## src/rtl/serial_add_ctrl_if.sv

```systemverilog
// Operand/result bundle for the bit-serial adder/subtractor.
// master drives the request side, slave is the arithmetic block.
interface serial_add_ctrl_if #(
   parameter int WIDTH = 8
);
   logic             start;
   logic             sub;
   logic [WIDTH-1:0] a;
   logic [WIDTH-1:0] b;
   logic             Cin;
   logic             busy;
   logic             done;
   logic [WIDTH-1:0] sum;
   logic             Cout;
   logic             ovf;

   modport master (
      output start, sub, a, b, Cin,
      input  busy, done, sum, Cout, ovf
   );

   modport slave (
      input  start, sub, a, b, Cin,
      output busy, done, sum, Cout, ovf
   );
endinterface

```

## src/rtl/serial_add_ctrl.sv

```systemverilog
// Bit-serial add/subtract controller: one shared 1-bit full adder,
// LSB first, one bit per clock, result registered on completion.
module serial_add_ctrl #(
   parameter int WIDTH = 8
) (
   input  logic              clk,
   input  logic              rst,
   serial_add_ctrl_if.slave  bus
);
   localparam int CW = (WIDTH > 1) ? $clog2(WIDTH) : 1;

   typedef enum logic [1:0] {IDLE, RUN, DONE} state_t;

   state_t           state_reg, state_next;
   logic [WIDTH-1:0] a_reg, b_reg, res_reg, sum_reg;
   logic [CW-1:0]    cnt_reg;
   logic             carry_reg, cout_reg, ovf_reg;
   logic             fa_sum, fa_cout;
   logic             accept, last;

   assign accept = (state_reg != RUN) && bus.start;
   assign last   = (cnt_reg == CW'(WIDTH - 1));

   fullAdder u_fa (
      .i1   (a_reg[0]),
      .i2   (b_reg[0]),
      .Cin  (carry_reg),
      .Cout (fa_cout),
      .sum  (fa_sum)
   );

   always_ff @(posedge clk) begin
      if (rst) state_reg <= IDLE;
      else     state_reg <= state_next;
   end

   always_comb begin
      state_next = state_reg;
      case (state_reg)
         IDLE, DONE: state_next = bus.start ? RUN : IDLE;
         RUN:        if (last) state_next = DONE;
         default:    state_next = IDLE;
      endcase
   end

   always_comb begin
      bus.busy = (state_reg == RUN);
      bus.done = (state_reg == DONE);
      bus.sum  = sum_reg;
      bus.Cout = cout_reg;
      bus.ovf  = ovf_reg;
   end

   // Subtraction is a + ~b + 1: invert B and seed the carry with 1.
   always_ff @(posedge clk) begin
      if (rst) begin
         a_reg     <= '0;
         b_reg     <= '0;
         res_reg   <= '0;
         sum_reg   <= '0;
         cnt_reg   <= '0;
         carry_reg <= 1'b0;
         cout_reg  <= 1'b0;
         ovf_reg   <= 1'b0;
      end else if (accept) begin
         a_reg     <= bus.a;
         b_reg     <= bus.sub ? ~bus.b : bus.b;
         carry_reg <= bus.sub ? 1'b1 : bus.Cin;
         cnt_reg   <= '0;
      end else if (state_reg == RUN) begin
         res_reg   <= {fa_sum, res_reg[WIDTH-1:1]};
         carry_reg <= fa_cout;
         a_reg     <= a_reg >> 1;
         b_reg     <= b_reg >> 1;
         cnt_reg   <= cnt_reg + 1'b1;
         // On the MSB step carry_reg is the carry into the MSB.
         if (last) begin
            sum_reg  <= {fa_sum, res_reg[WIDTH-1:1]};
            cout_reg <= fa_cout;
            ovf_reg  <= carry_reg ^ fa_cout;
         end
      end
   end
endmodule

module fullAdder (
   input  logic i1,
   input  logic i2,
   input  logic Cin,
   output logic Cout,
   output logic sum
);
   assign sum  = i1 ^ i2 ^ Cin;
   assign Cout = (i1 & i2) | (i1 & Cin) | (i2 & Cin);
endmodule

```

## src/flat_wrapper.sv

```systemverilog
// flat-port wrapper written by rule: the top's interface ports become plain ports
module serial_add_ctrl_flat 
#(
   parameter int WIDTH = 8
)
  (clk, rst, bus_start, bus_sub, bus_a, bus_b, bus_Cin, bus_busy, bus_done, bus_sum, bus_Cout, bus_ovf);
  serial_add_ctrl_if #(.WIDTH(WIDTH)) bus_i ();
  input  logic clk;
  input  logic rst;
  input wire logic [$bits(bus_i.start)-1:0] bus_start;
  input wire logic [$bits(bus_i.sub)-1:0] bus_sub;
  input wire logic [$bits(bus_i.a)-1:0] bus_a;
  input wire logic [$bits(bus_i.b)-1:0] bus_b;
  input wire logic [$bits(bus_i.Cin)-1:0] bus_Cin;
  output wire logic [$bits(bus_i.busy)-1:0] bus_busy;
  output wire logic [$bits(bus_i.done)-1:0] bus_done;
  output wire logic [$bits(bus_i.sum)-1:0] bus_sum;
  output wire logic [$bits(bus_i.Cout)-1:0] bus_Cout;
  output wire logic [$bits(bus_i.ovf)-1:0] bus_ovf;
  assign bus_i.start = bus_start;
  assign bus_i.sub = bus_sub;
  assign bus_i.a = bus_a;
  assign bus_i.b = bus_b;
  assign bus_i.Cin = bus_Cin;
  assign bus_busy = bus_i.busy;
  assign bus_done = bus_i.done;
  assign bus_sum = bus_i.sum;
  assign bus_Cout = bus_i.Cout;
  assign bus_ovf = bus_i.ovf;
  serial_add_ctrl #(.WIDTH(WIDTH)) u_core (.clk(clk), .rst(rst), .bus(bus_i));
endmodule
```

## config.mk

```make
export PLATFORM = ihp-sg13g2
export DESIGN_NAME = serial_add_ctrl_flat
export DESIGN_NICKNAME = d
export VERILOG_FILES = /design/src/rtl/serial_add_ctrl_if.sv /design/src/rtl/serial_add_ctrl.sv /design/src/flat_wrapper.sv
export SDC_FILE = /design/constraint.sdc
export NUM_CORES = 1
export LEC_CHECK = 0
export BUFFER_PORTS_ARGS = -buffer_cell sg13g2_buf_2
export CAP_MARGIN = 10
export CORE_MARGIN = 24
export CORE_UTILIZATION = 35
export DETAILED_ROUTE_END_ITERATION = 8
export GPL_TIMING_DRIVEN = 0
export PLACE_DENSITY = 0.53
export SYNTH_ARGS = -nofsm -noshare
export SYNTH_HDL_FRONTEND = slang
export SYNTH_HIERARCHICAL = 1
export SYNTH_SLANG_ARGS = --single-unit
```

## constraint.sdc

```tcl
create_clock -name clk -period 2.6 [get_ports clk]
set_input_delay 0.39 -clock clk [delete_from_list [all_inputs] [get_ports clk]]
set_output_delay 0.39 -clock clk [all_outputs]
set_load 0.02 [all_outputs]
```

==> results of run 1 <==
layer usage:
layer   track usage (%)  share of wire (%)
Metal3             7.53                 46
Metal5                0                  0
Metal2             9.86                 53
Metal4                0               0.72
logic make-up after synthesis:
logic type	synth area share (%)
simple gates	21.7
compound gates	12.0
flops	52.8
buf+inv	5.41
xor+xnor	4.41
mux	3.51
other cells	0.200
cell usage in the layout, fill, tap and decap left out, types with 3 or more instances in the layout:
| cell type | synthesis | final |
|---|---|---|
| a21oi_1 | 30 | 30 |
| a21oi_2 | 8 | 8 |
| buf_1 | 6 | 21 |
| buf_2 | 5 | 34 |
| buf_4 | 1 | 10 |
| buf_8 | 3 | 3 |
| dfrbpq_1 | 39 | 39 |
| inv_1 | 2 | 3 |
| mux2_1 | 7 | 7 |
| nand2_1 | 39 | 39 |
| nand2_2 | 8 | 8 |
| nor2_1 | 30 | 30 |
| nor3_1 | 9 | 9 |
| o21ai_1 | 4 | 4 |
| tiehi | 1 | 39 |
| xnor2_1 | 10 | 10 |
cells in the mapped netlist, types with 2 or more instances:
cell,number,area share [%]
a21oi_1,30,7.5
a21oi_2,8,3.2
buf_1,6,1.2
buf_2,5,1.3
buf_8,3,2.0
dfrbpq_1,39,53
inv_1,2,0.30
mux2_1,7,3.5
nand2_1,39,7.8
nand2_2,8,2.4
nand2b_1,2,0.50
nor2_1,30,6.0
nor2_2,2,0.60
nor2b_1,2,0.50
nor3_1,9,2.3
o21ai_1,4,1.0
xnor2_1,10,4.0
cell type report:
cell class,instances,area share (%)
Buffer,15,3.95
Clock buffer,9,2.97
Clock inverter,1,0.124
Inverter,3,0.494
Multi-Input combinational cell,158,34.2
Sequential cell,39,43.4
Tie cell,39,6.43
Timing Repair Buffer,44,8.44
worst paths after layout:
kind,cells past startpoint,endpoint,startpoint,slack [ns]
worst max-delay path,9,u_core/b_reg[0],u_core/state_reg[0],1.33
worst min-delay path,2,u_core/b_reg[5],u_core/b_reg[6],0.29
worst max register to register,9,u_core/b_reg[0],u_core/state_reg[0],1.33
worst min register to register,2,u_core/b_reg[5],u_core/b_reg[6],0.29
stage by stage:
step | instance area, µm² | hold WS (ns) | utilization (%) | setup slack, ns | cells
floorplan | 3900 | 0.273 | - | 1.65 | 254
global placement | 4160 | 0.283 | 41.8 | 1.52 | 283
detailed placement | 4270 | 0.280 | 42.9 | 1.25 | 298
CTS | 4410 | 0.293 | 44.3 | 1.30 | 308
global route | 4410 | 0.312 | 44.3 | 1.17 | 308
finish | 4410 | 0.292 | 44.3 | 1.33 | 308
worst reg2reg max path, delay by kind of cell (launching register included):
kind / cells / stage delay (ns)
flip-flops: 1 / 0.20
AO/OA/AOI/OAI: 1 / 0.07
buffers and inverters: 6 / 0.69
AND/OR/NAND/NOR: 2 / 0.18
report_power, final:
part / total, mW / switching (mW) / internal (mW)
Clock: 0.262 / 0.133 / 0.128
Sequential: 0.853 / 0.0106 / 0.842
Combinational: 0.111 / 0.0609 / 0.0496
==> run summary, run 1 <==
GRT overflow: 0
Buf/Inv on CP: 6
Final Hold Viols: 0
Minimum clock period: 1.27 ns
Cell variety after synth: 27
Area occupied by multi-input gates: 0.00151 mm²
Power per cell area: 278 mW/mm²
Post-CTS Setup Bufs: 0
Die H: 150 µm
Bufs on Longest Clock Path: 2
Pleak: 359 nW
Crit path max-delay cell type: dfrbpq_1
Total Die Area: 0.0224 mm²
WL Metal2: 3440 µm
Cell area after synthesis: 0.00362 mm²
Vias: 1525
Clock Pin Slew Worst Setup and Hold Paths: 0.04 ns
Tcrit/Tclk final: 49.0%
Critical path arrival: 1.37 ns
IO Count: 33
DR vias/cell: 4.95
CP Capture Type: register
Drt drc: 0
GRT Total Usage: 4.29%
Antenna-violating nets left: 0
Max_cap viols: 0
Hold Crit Class: reg -> reg
Detailed-route wire length: 6500 µm
Width of the die: 150 µm
Gp weighted congestion: 0.461
Hold buffers post-CTS: 0
Area delta synth->final: 21.6%
Setup TNS: 0 ns
Ys flop type: dfrbpq_1
Worst-Margin Slew: 0.285 ns
# setup viols final: 0
Final number of max-transition violations: 0
Max-fanout violation count: 0
Metal4 routed WL: 47 µm
Post-Synthesis Cells: 216
H-tree levels: 3
Slew headroom: 88.6%
Post_cts resized: 0
CTS tree: done
Well Taps: 0
Cts bufs inserted: 9
Maximum vdd drop: 4180 µV
Register area: 0.00191 mm²
Crit path top cell by count: buf_8
Root Buffer: buf_4
FILL cells: 642
Initial antenna violation count: 0
CP startpoint kind: register
Number of DRC markers in iteration 0: 101
Metal3 WL post-DR: 3010 µm
Core area: 0.00995 mm²
Initial Util: 36.4%
Critical path's largest stage delay: 0.20 ns
CP Data Required Time: 2.69 ns
Worst-Skew Late Latency: 0.22 ns
Post-layout nets: 330
CP cell instances: nand2b_1, buf_8, inv_4, buf_8, buf_1, buf_8, buf_1, nand2_1, a21oi_1
# rows: 26
Mean Syn Cell Area: 16.8 µm²
Final clock skew: 0.00359 ns
#FFs+latches synth: 39
First-pass GRT wire length: 10300 µm
DR pass1 iterations: 4
Kind of critical path: reg -> reg
Achievable frequency: 786 MHz
Crit-path leading delay family: buffers and inverters
PortBufs: 29
Crit path max fanout: 8
Synthesis warning total: 5
Largest net degree at the start of global routing: 9
Dpl hpwl: 5120 µm
Total Power: 1.22 mW
Status: complete, no violations
Sequential area share after synthesis: 52.8%
Vias in the first global route: 1650
Clk sink count: 39
Share of cells above drive strength 1: 21.8%
RSZ-0062 raised after global routing: false
Avg WL per Cell: 21.1 µm
Ant. Diodes: 0
No activity file was read; power rests on OpenSTA's default activity.
==> inputs of run 2 (changes only) <==
==> constraint.sdc (replaced) <==
create_clock -name clk -period 1.21 [get_ports clk]
set_input_delay 0.1815 -clock clk [delete_from_list [all_inputs] [get_ports clk]]
set_output_delay 0.1815 -clock clk [all_outputs]
set_load 0.02 [all_outputs]
==> run 2 against run 1 <==
Net effect:
- sequential power is 110% higher
- fmax grew 21%
- critical path depth stayed put
- global-route usage stayed put
- critical endpoint unchanged
- clock power increased by 110%
- largest power group unchanged
- clock skew hardly changed
- hold slack worse by 0.18 ns
==> run summary, run 2 (same netlist as run 1, synthesis figures left out) <==
Status: complete, no violations
Gate power share: 9.2% (+0.2 points)
Clock Pin Slew Worst Setup and Hold Paths: 0.04 ns (about the same)
Core area: 0.00995 mm² (unchanged)
Post-layout nets: 330 (unchanged)
CP startpoint kind: register
Crit. Startpoint: u_core/state_reg[0]
Final number of max-transition violations: 0 (unchanged)
Buf/Inv on CP: 6 (unchanged)
Final Hold Viols: 0 (unchanged)
Kind of critical path: reg -> reg
CP Capture Type: register
CP cell instances: nand2b_1, buf_8, inv_4, buf_8, buf_4, buf_8, buf_4, nand2_1, a21oi_1
Ant. Diodes: 0 (unchanged)
DR pass1 iterations: 4 (unchanged)
Clk sink count: 39 (unchanged)
Largest net degree at the start of global routing: 9 (unchanged)
Maximum vdd drop: 9040 µV (+120%)
Worst-Skew Late Latency: 0.22 ns (about the same)
Sequential share of power: 69.5% (about the same)
GRT Total Usage: 4.29% (unchanged)
Crit path max fanout: 8 (unchanged)
Crit path max-delay cell type: dfrbpq_1
Initial Util: 36.4% (unchanged)
Critical path arrival: 1.15 ns (-0.22 ns)
R2R depth: 9 (unchanged)
Dpl hpwl: 5120 µm (unchanged)
PortBufs: 29 (unchanged)
H-tree levels: 3 (unchanged)
Antenna-violating nets left: 0 (unchanged)
WL Metal2: 3480 µm (+1.2%)
# rows: 26 (unchanged)
Total Die Area: 0.0224 mm² (unchanged)
Width of the die: 150 µm (unchanged)
Tcrit/Tclk final: 87.0% (+38 points)
Metal3 WL post-DR: 3010 µm (unchanged)
Hold path start: rst
Cts bufs inserted: 9 (unchanged)
Hold Crit Class: in -> reg
GRT overflow: 0 (unchanged)
Cell area after layout: 0.00442 mm² (+0.37%)
DR vias/cell: 4.94 (-0.13%)
IO Count: 33 (unchanged)
Sw Ratio: 16.7% (+0.028 points)
# setup viols final: 0 (unchanged)
Drt drc: 0 (unchanged)
Crit-path leading delay family: buffers and inverters
WHS Endpoint: u_core/cnt_reg[1]
Total Power: 2.64 mW (+120%)
Power per cell area: 596 mW/mm² (+110%)
CP Data Required Time: 1.30 ns (-1.39 ns)
Fin cells: 308 (unchanged)
Minimum clock period: 1.05 ns (-0.220 ns)
Max_cap viols: 0 (unchanged)
Critical path's largest stage delay: 0.20 ns (about the same)
Achievable frequency: 950 MHz (+21%)
Detailed-route wire length: 6520 µm (+0.35%)
Placed cell areas: 0.00427 mm² (unchanged)
Final clock skew: 0.00377 ns (+0.000183 ns)
Inst Count DP: 298 (unchanged)
Crit path top cell by count: buf_8
Number of DRC markers in iteration 0: 101 (unchanged)
Gp weighted congestion: 0.461 (unchanged)
Pleak: 359 nW (about the same)
Place WS: -0.0688 ns (-1.32 ns)
Switching power: 0.441 mW (+120%)
Well Taps: 0 (unchanged)
Most frequent cells in the layout: nand2_1 (39), dfrbpq_1 (39), tiehi (39)
Area delta synth->final: 22.1%
CTS tree: done
Internal: 2.19 mW (+120%)
Share of cells above drive strength 1: 22.7% (+0.97 points)
Metal4 routed WL: 28 µm (-40%)
R2r startpoint: u_core/state_reg[0]
Vias: 1523 (-0.13%)
Worst-Margin Slew: 0.281 ns (-0.00438 ns)
R2R setup slack: 0.16 ns (-1.17 ns)
Initial antenna violation count: 0 (unchanged)
Max-fanout violation count: 0 (unchanged)
Slew headroom: 88.8% (+0.17 points)
Die H: 150 µm (unchanged)
Hold depth: 2 (unchanged)
Avg WL per Cell: 21.2 µm (+0.35%)
Vias in the first global route: 1650 (unchanged)
Final Worst Setup Slack: 0.157 ns (-1.17 ns)
Bufs on Longest Clock Path: 2 (unchanged)
Top layer in use: Metal4
Post-CTS Setup Bufs: 0 (unchanged)
Crit Reg-Reg Endpoint: u_core/b_reg[0]
Clock network fraction of total power: 21.3% (about the same)
First-pass GRT wire length: 10300 µm (unchanged)
Root Buffer: buf_4
RSZ-0062 raised after global routing: false
Hold buffers post-CTS: 0 (unchanged)
[run 2: repair_timing]
action	in CTS	in global routing
endpoints found under the setup margin	8	10
pin swaps	0	0
resized for setup	2	3
[run 2: cell type report]
type,instances,area [µm²]
fillers,639,5530
plain buffers,15,174
clock buffers,9,131
tie cells,39,283
multi-input cells,158,1510
inverters,3,21.8
repair buffers,44,388
clock inverters,1,5.44
flip-flops and latches,39,1910
[run 2: power groups by stage]
stage	logic, mW	clock network, mW	registers [mW]
4_1_cts	0.240	0.587	1.83
3_5_place_dp	0.238	0	1.85
5_1_grt	0.274	0.641	1.83
6_report	0.242	0.562	1.83
2_1_floorplan	0.169	0	1.85
3_3_place_gp	0.224	0	1.85
[run 2: per-stage QoR]
stage               TNS [ns]  util [%]  hold slack [ns]
finish                     0      44.4            0.113
floorplan                  0         -            0.273
CTS                        0      44.3            0.111
detailed placement    -0.372      42.9            0.280
global route               0      44.4            0.107
global placement           0      41.8            0.283
[run 2: worst register-to-register path: stages, from the launching register on]
cell and delay [ns]:
dfrbpq_1 0.20, nand2b_1 0.09, buf_8 0.11, inv_4 0.03
buf_8 0.07, buf_4 0.11, buf_8 0.08, buf_4 0.11
nand2_1 0.06, a21oi_1 0.07
[run 2: worst max path at each step]
stage,cells after the start,endpoint
detailed placement,9,u_core/b_reg[0]
global placement,4,u_core/bus.sum[5]
global route,9,u_core/b_reg[0]
CTS,9,u_core/b_reg[0]
finish,9,u_core/b_reg[0]
floorplan,5,u_core/bus.sum[1]
[run 2: metal layers]
metal	track usage (%)	up-vias
Metal4	0	0
Metal1	-	887
Metal2	9.86	626
Metal5	0	-
Metal3	7.53	10
==> inputs of run 3 (changes only) <==
--- a/config.mk
+++ b/config.mk
@@ -12,6 +12,7 @@
 export DETAILED_ROUTE_END_ITERATION = 8
 export GPL_TIMING_DRIVEN = 0
 export PLACE_DENSITY = 0.53
+export REMOVE_ABC_BUFFERS = 1
 export SYNTH_ARGS = -nofsm -noshare
 export SYNTH_HDL_FRONTEND = slang
 export SYNTH_HIERARCHICAL = 1
==> run 3 against run 2 <==
Net effect:
- register-to-register slack improved by 0.02 ns
- sequential power about the same
- first-iteration DRC count decreased by 51%
- non-clock buffer count decreased by 5
- clock-buffer cell count unchanged
- setup slack got worse by 0.014 ns
- global-route usage decreased by 0.19 points
- fmax decreased by 1.3%
- clock power about the same
- core utilization decreased by 0.58 points
- die area unchanged
- via count decreased by 1.4%
- largest cell class unchanged
==> run summary, run 3 (same netlist as run 1, synthesis figures left out) <==
Area delta synth->final: 20.5%
Total Power: 2.62 mW (-0.59%)
Core area: 0.00995 mm² (unchanged)
Initial Util: 36.4% (unchanged)
Hold buffers post-CTS: 0 (unchanged)
Critical path's largest stage delay: 0.20 ns (about the same)
GRT Total Usage: 4.09% (-0.19 points)
Tcrit/Tclk final: 88.2% (+1.2 points)
Die H: 150 µm (unchanged)
H-tree levels: 3 (unchanged)
Dpl hpwl: 4850 µm (-5.3%)
Hold Crit Class: in -> reg
Max_cap viols: 0 (unchanged)
CP Capture Type: output port
# rows: 26 (unchanged)
Largest net degree at the start of global routing: 9 (unchanged)
Worst-Skew Late Latency: 0.23 ns (about the same)
Clock Pin Slew Worst Setup and Hold Paths: 0.04 ns (about the same)
Most frequent cells in the layout: nand2_1 (39), dfrbpq_1 (39), tiehi (39)
Final Worst Setup Slack: 0.143 ns (-0.0141 ns)
Cts bufs inserted: 9 (unchanged)
Final Hold Viols: 0 (unchanged)
Detailed-route wire length: 6270 µm (-3.8%)
DR vias/cell: 4.95 (+0.18%)
Final clock skew: 0.00601 ns (+0.00224 ns)
Achievable frequency: 937 MHz (-1.3%)
Crit path max-delay cell type: dfrbpq_1
CTS tree: done
Post-layout nets: 325 (-1.5%)
Hold slack: 0.0863 ns (-0.0270 ns)
Crit-path leading delay family: buffers and inverters
Hold path start: rst
CP cell instances: nand2b_1, buf_4, buf_8, inv_4, buf_8, buf_2
Kind of critical path: reg -> out
PortBufs: 32 (+10%)
Buf/Inv on CP: 5 (-1)
Gp weighted congestion: 0.478 (+3.5%)
Well Taps: 0 (unchanged)
RSZ-0062 raised after global routing: false
CP Data Required Time: 1.03 ns (-0.27 ns)
Total Die Area: 0.0224 mm² (unchanged)
Crit path top cell by count: buf_8
Worst-Margin Slew: 0.234 ns (-0.0469 ns)
R2r startpoint: u_core/state_reg[1]
Minimum clock period: 1.07 ns (+0.0141 ns)
Post-layout util: 43.8% (-0.58 points)
Max-fanout violation count: 0 (unchanged)
First-pass GRT wire length: 9960 µm (-3.1%)
Number of DRC markers in iteration 0: 49 (-51%)
Crit path max fanout: 8 (unchanged)
Share of cells above drive strength 1: 22.8% (+0.045 points)
CP startpoint kind: register
Vias: 1501 (-1.4%)
Avg WL per Cell: 20.7 µm (-2.2%)
Slew headroom: 90.7% (+1.9 points)
Place WS: -0.194 ns (-0.125 ns)
Power per cell area: 601 mW/mm² (+0.73%)
Status: complete, no violations
Antenna-violating nets left: 0 (unchanged)
Drt drc: 0 (unchanged)
GRT overflow: 0 (unchanged)
# setup viols final: 0 (unchanged)
Critical path arrival: 0.89 ns (-0.26 ns)
Root Buffer: buf_4
Maximum vdd drop: 16300 µV (+81%)
Pleak: 365 nW (+1.7%)
Crit. Startpoint: u_core/state_reg[0]
Width of the die: 150 µm (unchanged)
Ant. Diodes: 0 (unchanged)
Initial antenna violation count: 0 (unchanged)
Final number of max-transition violations: 0 (unchanged)
Clk sink count: 39 (unchanged)
IO Count: 33 (unchanged)
Bufs on Longest Clock Path: 2 (unchanged)
Vias in the first global route: 1650 (unchanged)
Post-CTS Setup Bufs: 0 (unchanged)
DR pass1 iterations: 4 (unchanged)
[run 3: cell types whose count changed in the layout (fill, tap and decap cells not counted), sizes merged]
cell,previous run,this run
buf,68,63
[run 3: worst paths after layout]
| kind | endpoint | slack (ns) | cells past startpoint |
|---|---|---|---|
| worst min register to register | u_core/bus.sum[0] | 0.29 | 2 |
| worst min-delay path | u_core/cnt_reg[2] | 0.09 | 2 |
| worst max-delay path | bus_busy | 0.14 | 6 |
| worst max register to register | u_core/bus.sum[0] | 0.18 | 7 |
[run 3: per-layer routing]
layer / wire, µm / up-vias / GRT usage, %
Metal5: 0 / - / 0
Metal3: 3020 / 9 / 6.99
Metal2: 3210 / 621 / 9.67
Metal1: - / 871 / -
Metal4: 38 / 0 / 0
[run 3: repair_timing]
item,CTS,global route
endpoints found under the setup margin,32,11
resized for setup,8,5
pin swaps,0,0
[run 3: layout make-up]
class | instances | area [µm²]
Clock buffer | 9 | 131
Clock inverter | 1 | 5.44
Fill cell | 620 | 5590
Inverter | 3 | 21.8
Multi-Input combinational cell | 158 | 1510
Sequential cell | 39 | 1910
Tie cell | 39 | 283
Timing Repair Buffer | 54 | 503
[run 3: stage by stage]
stage / area, µm² / std cells / TNS [ns]
floorplan: 3720 / 239 / -0.0219
finish: 4360 / 303 / 0
CTS: 4350 / 303 / 0
global placement: 4010 / 271 / -14.12
detailed placement: 4180 / 294 / -2.20
global route: 4360 / 303 / 0
[run 3: power by group]
| group | switching [mW] | internal, mW |
|---|---|---|
| registers | 0.0225 | 1.81 |
| logic | 0.127 | 0.101 |
| clock network | 0.285 | 0.275 |
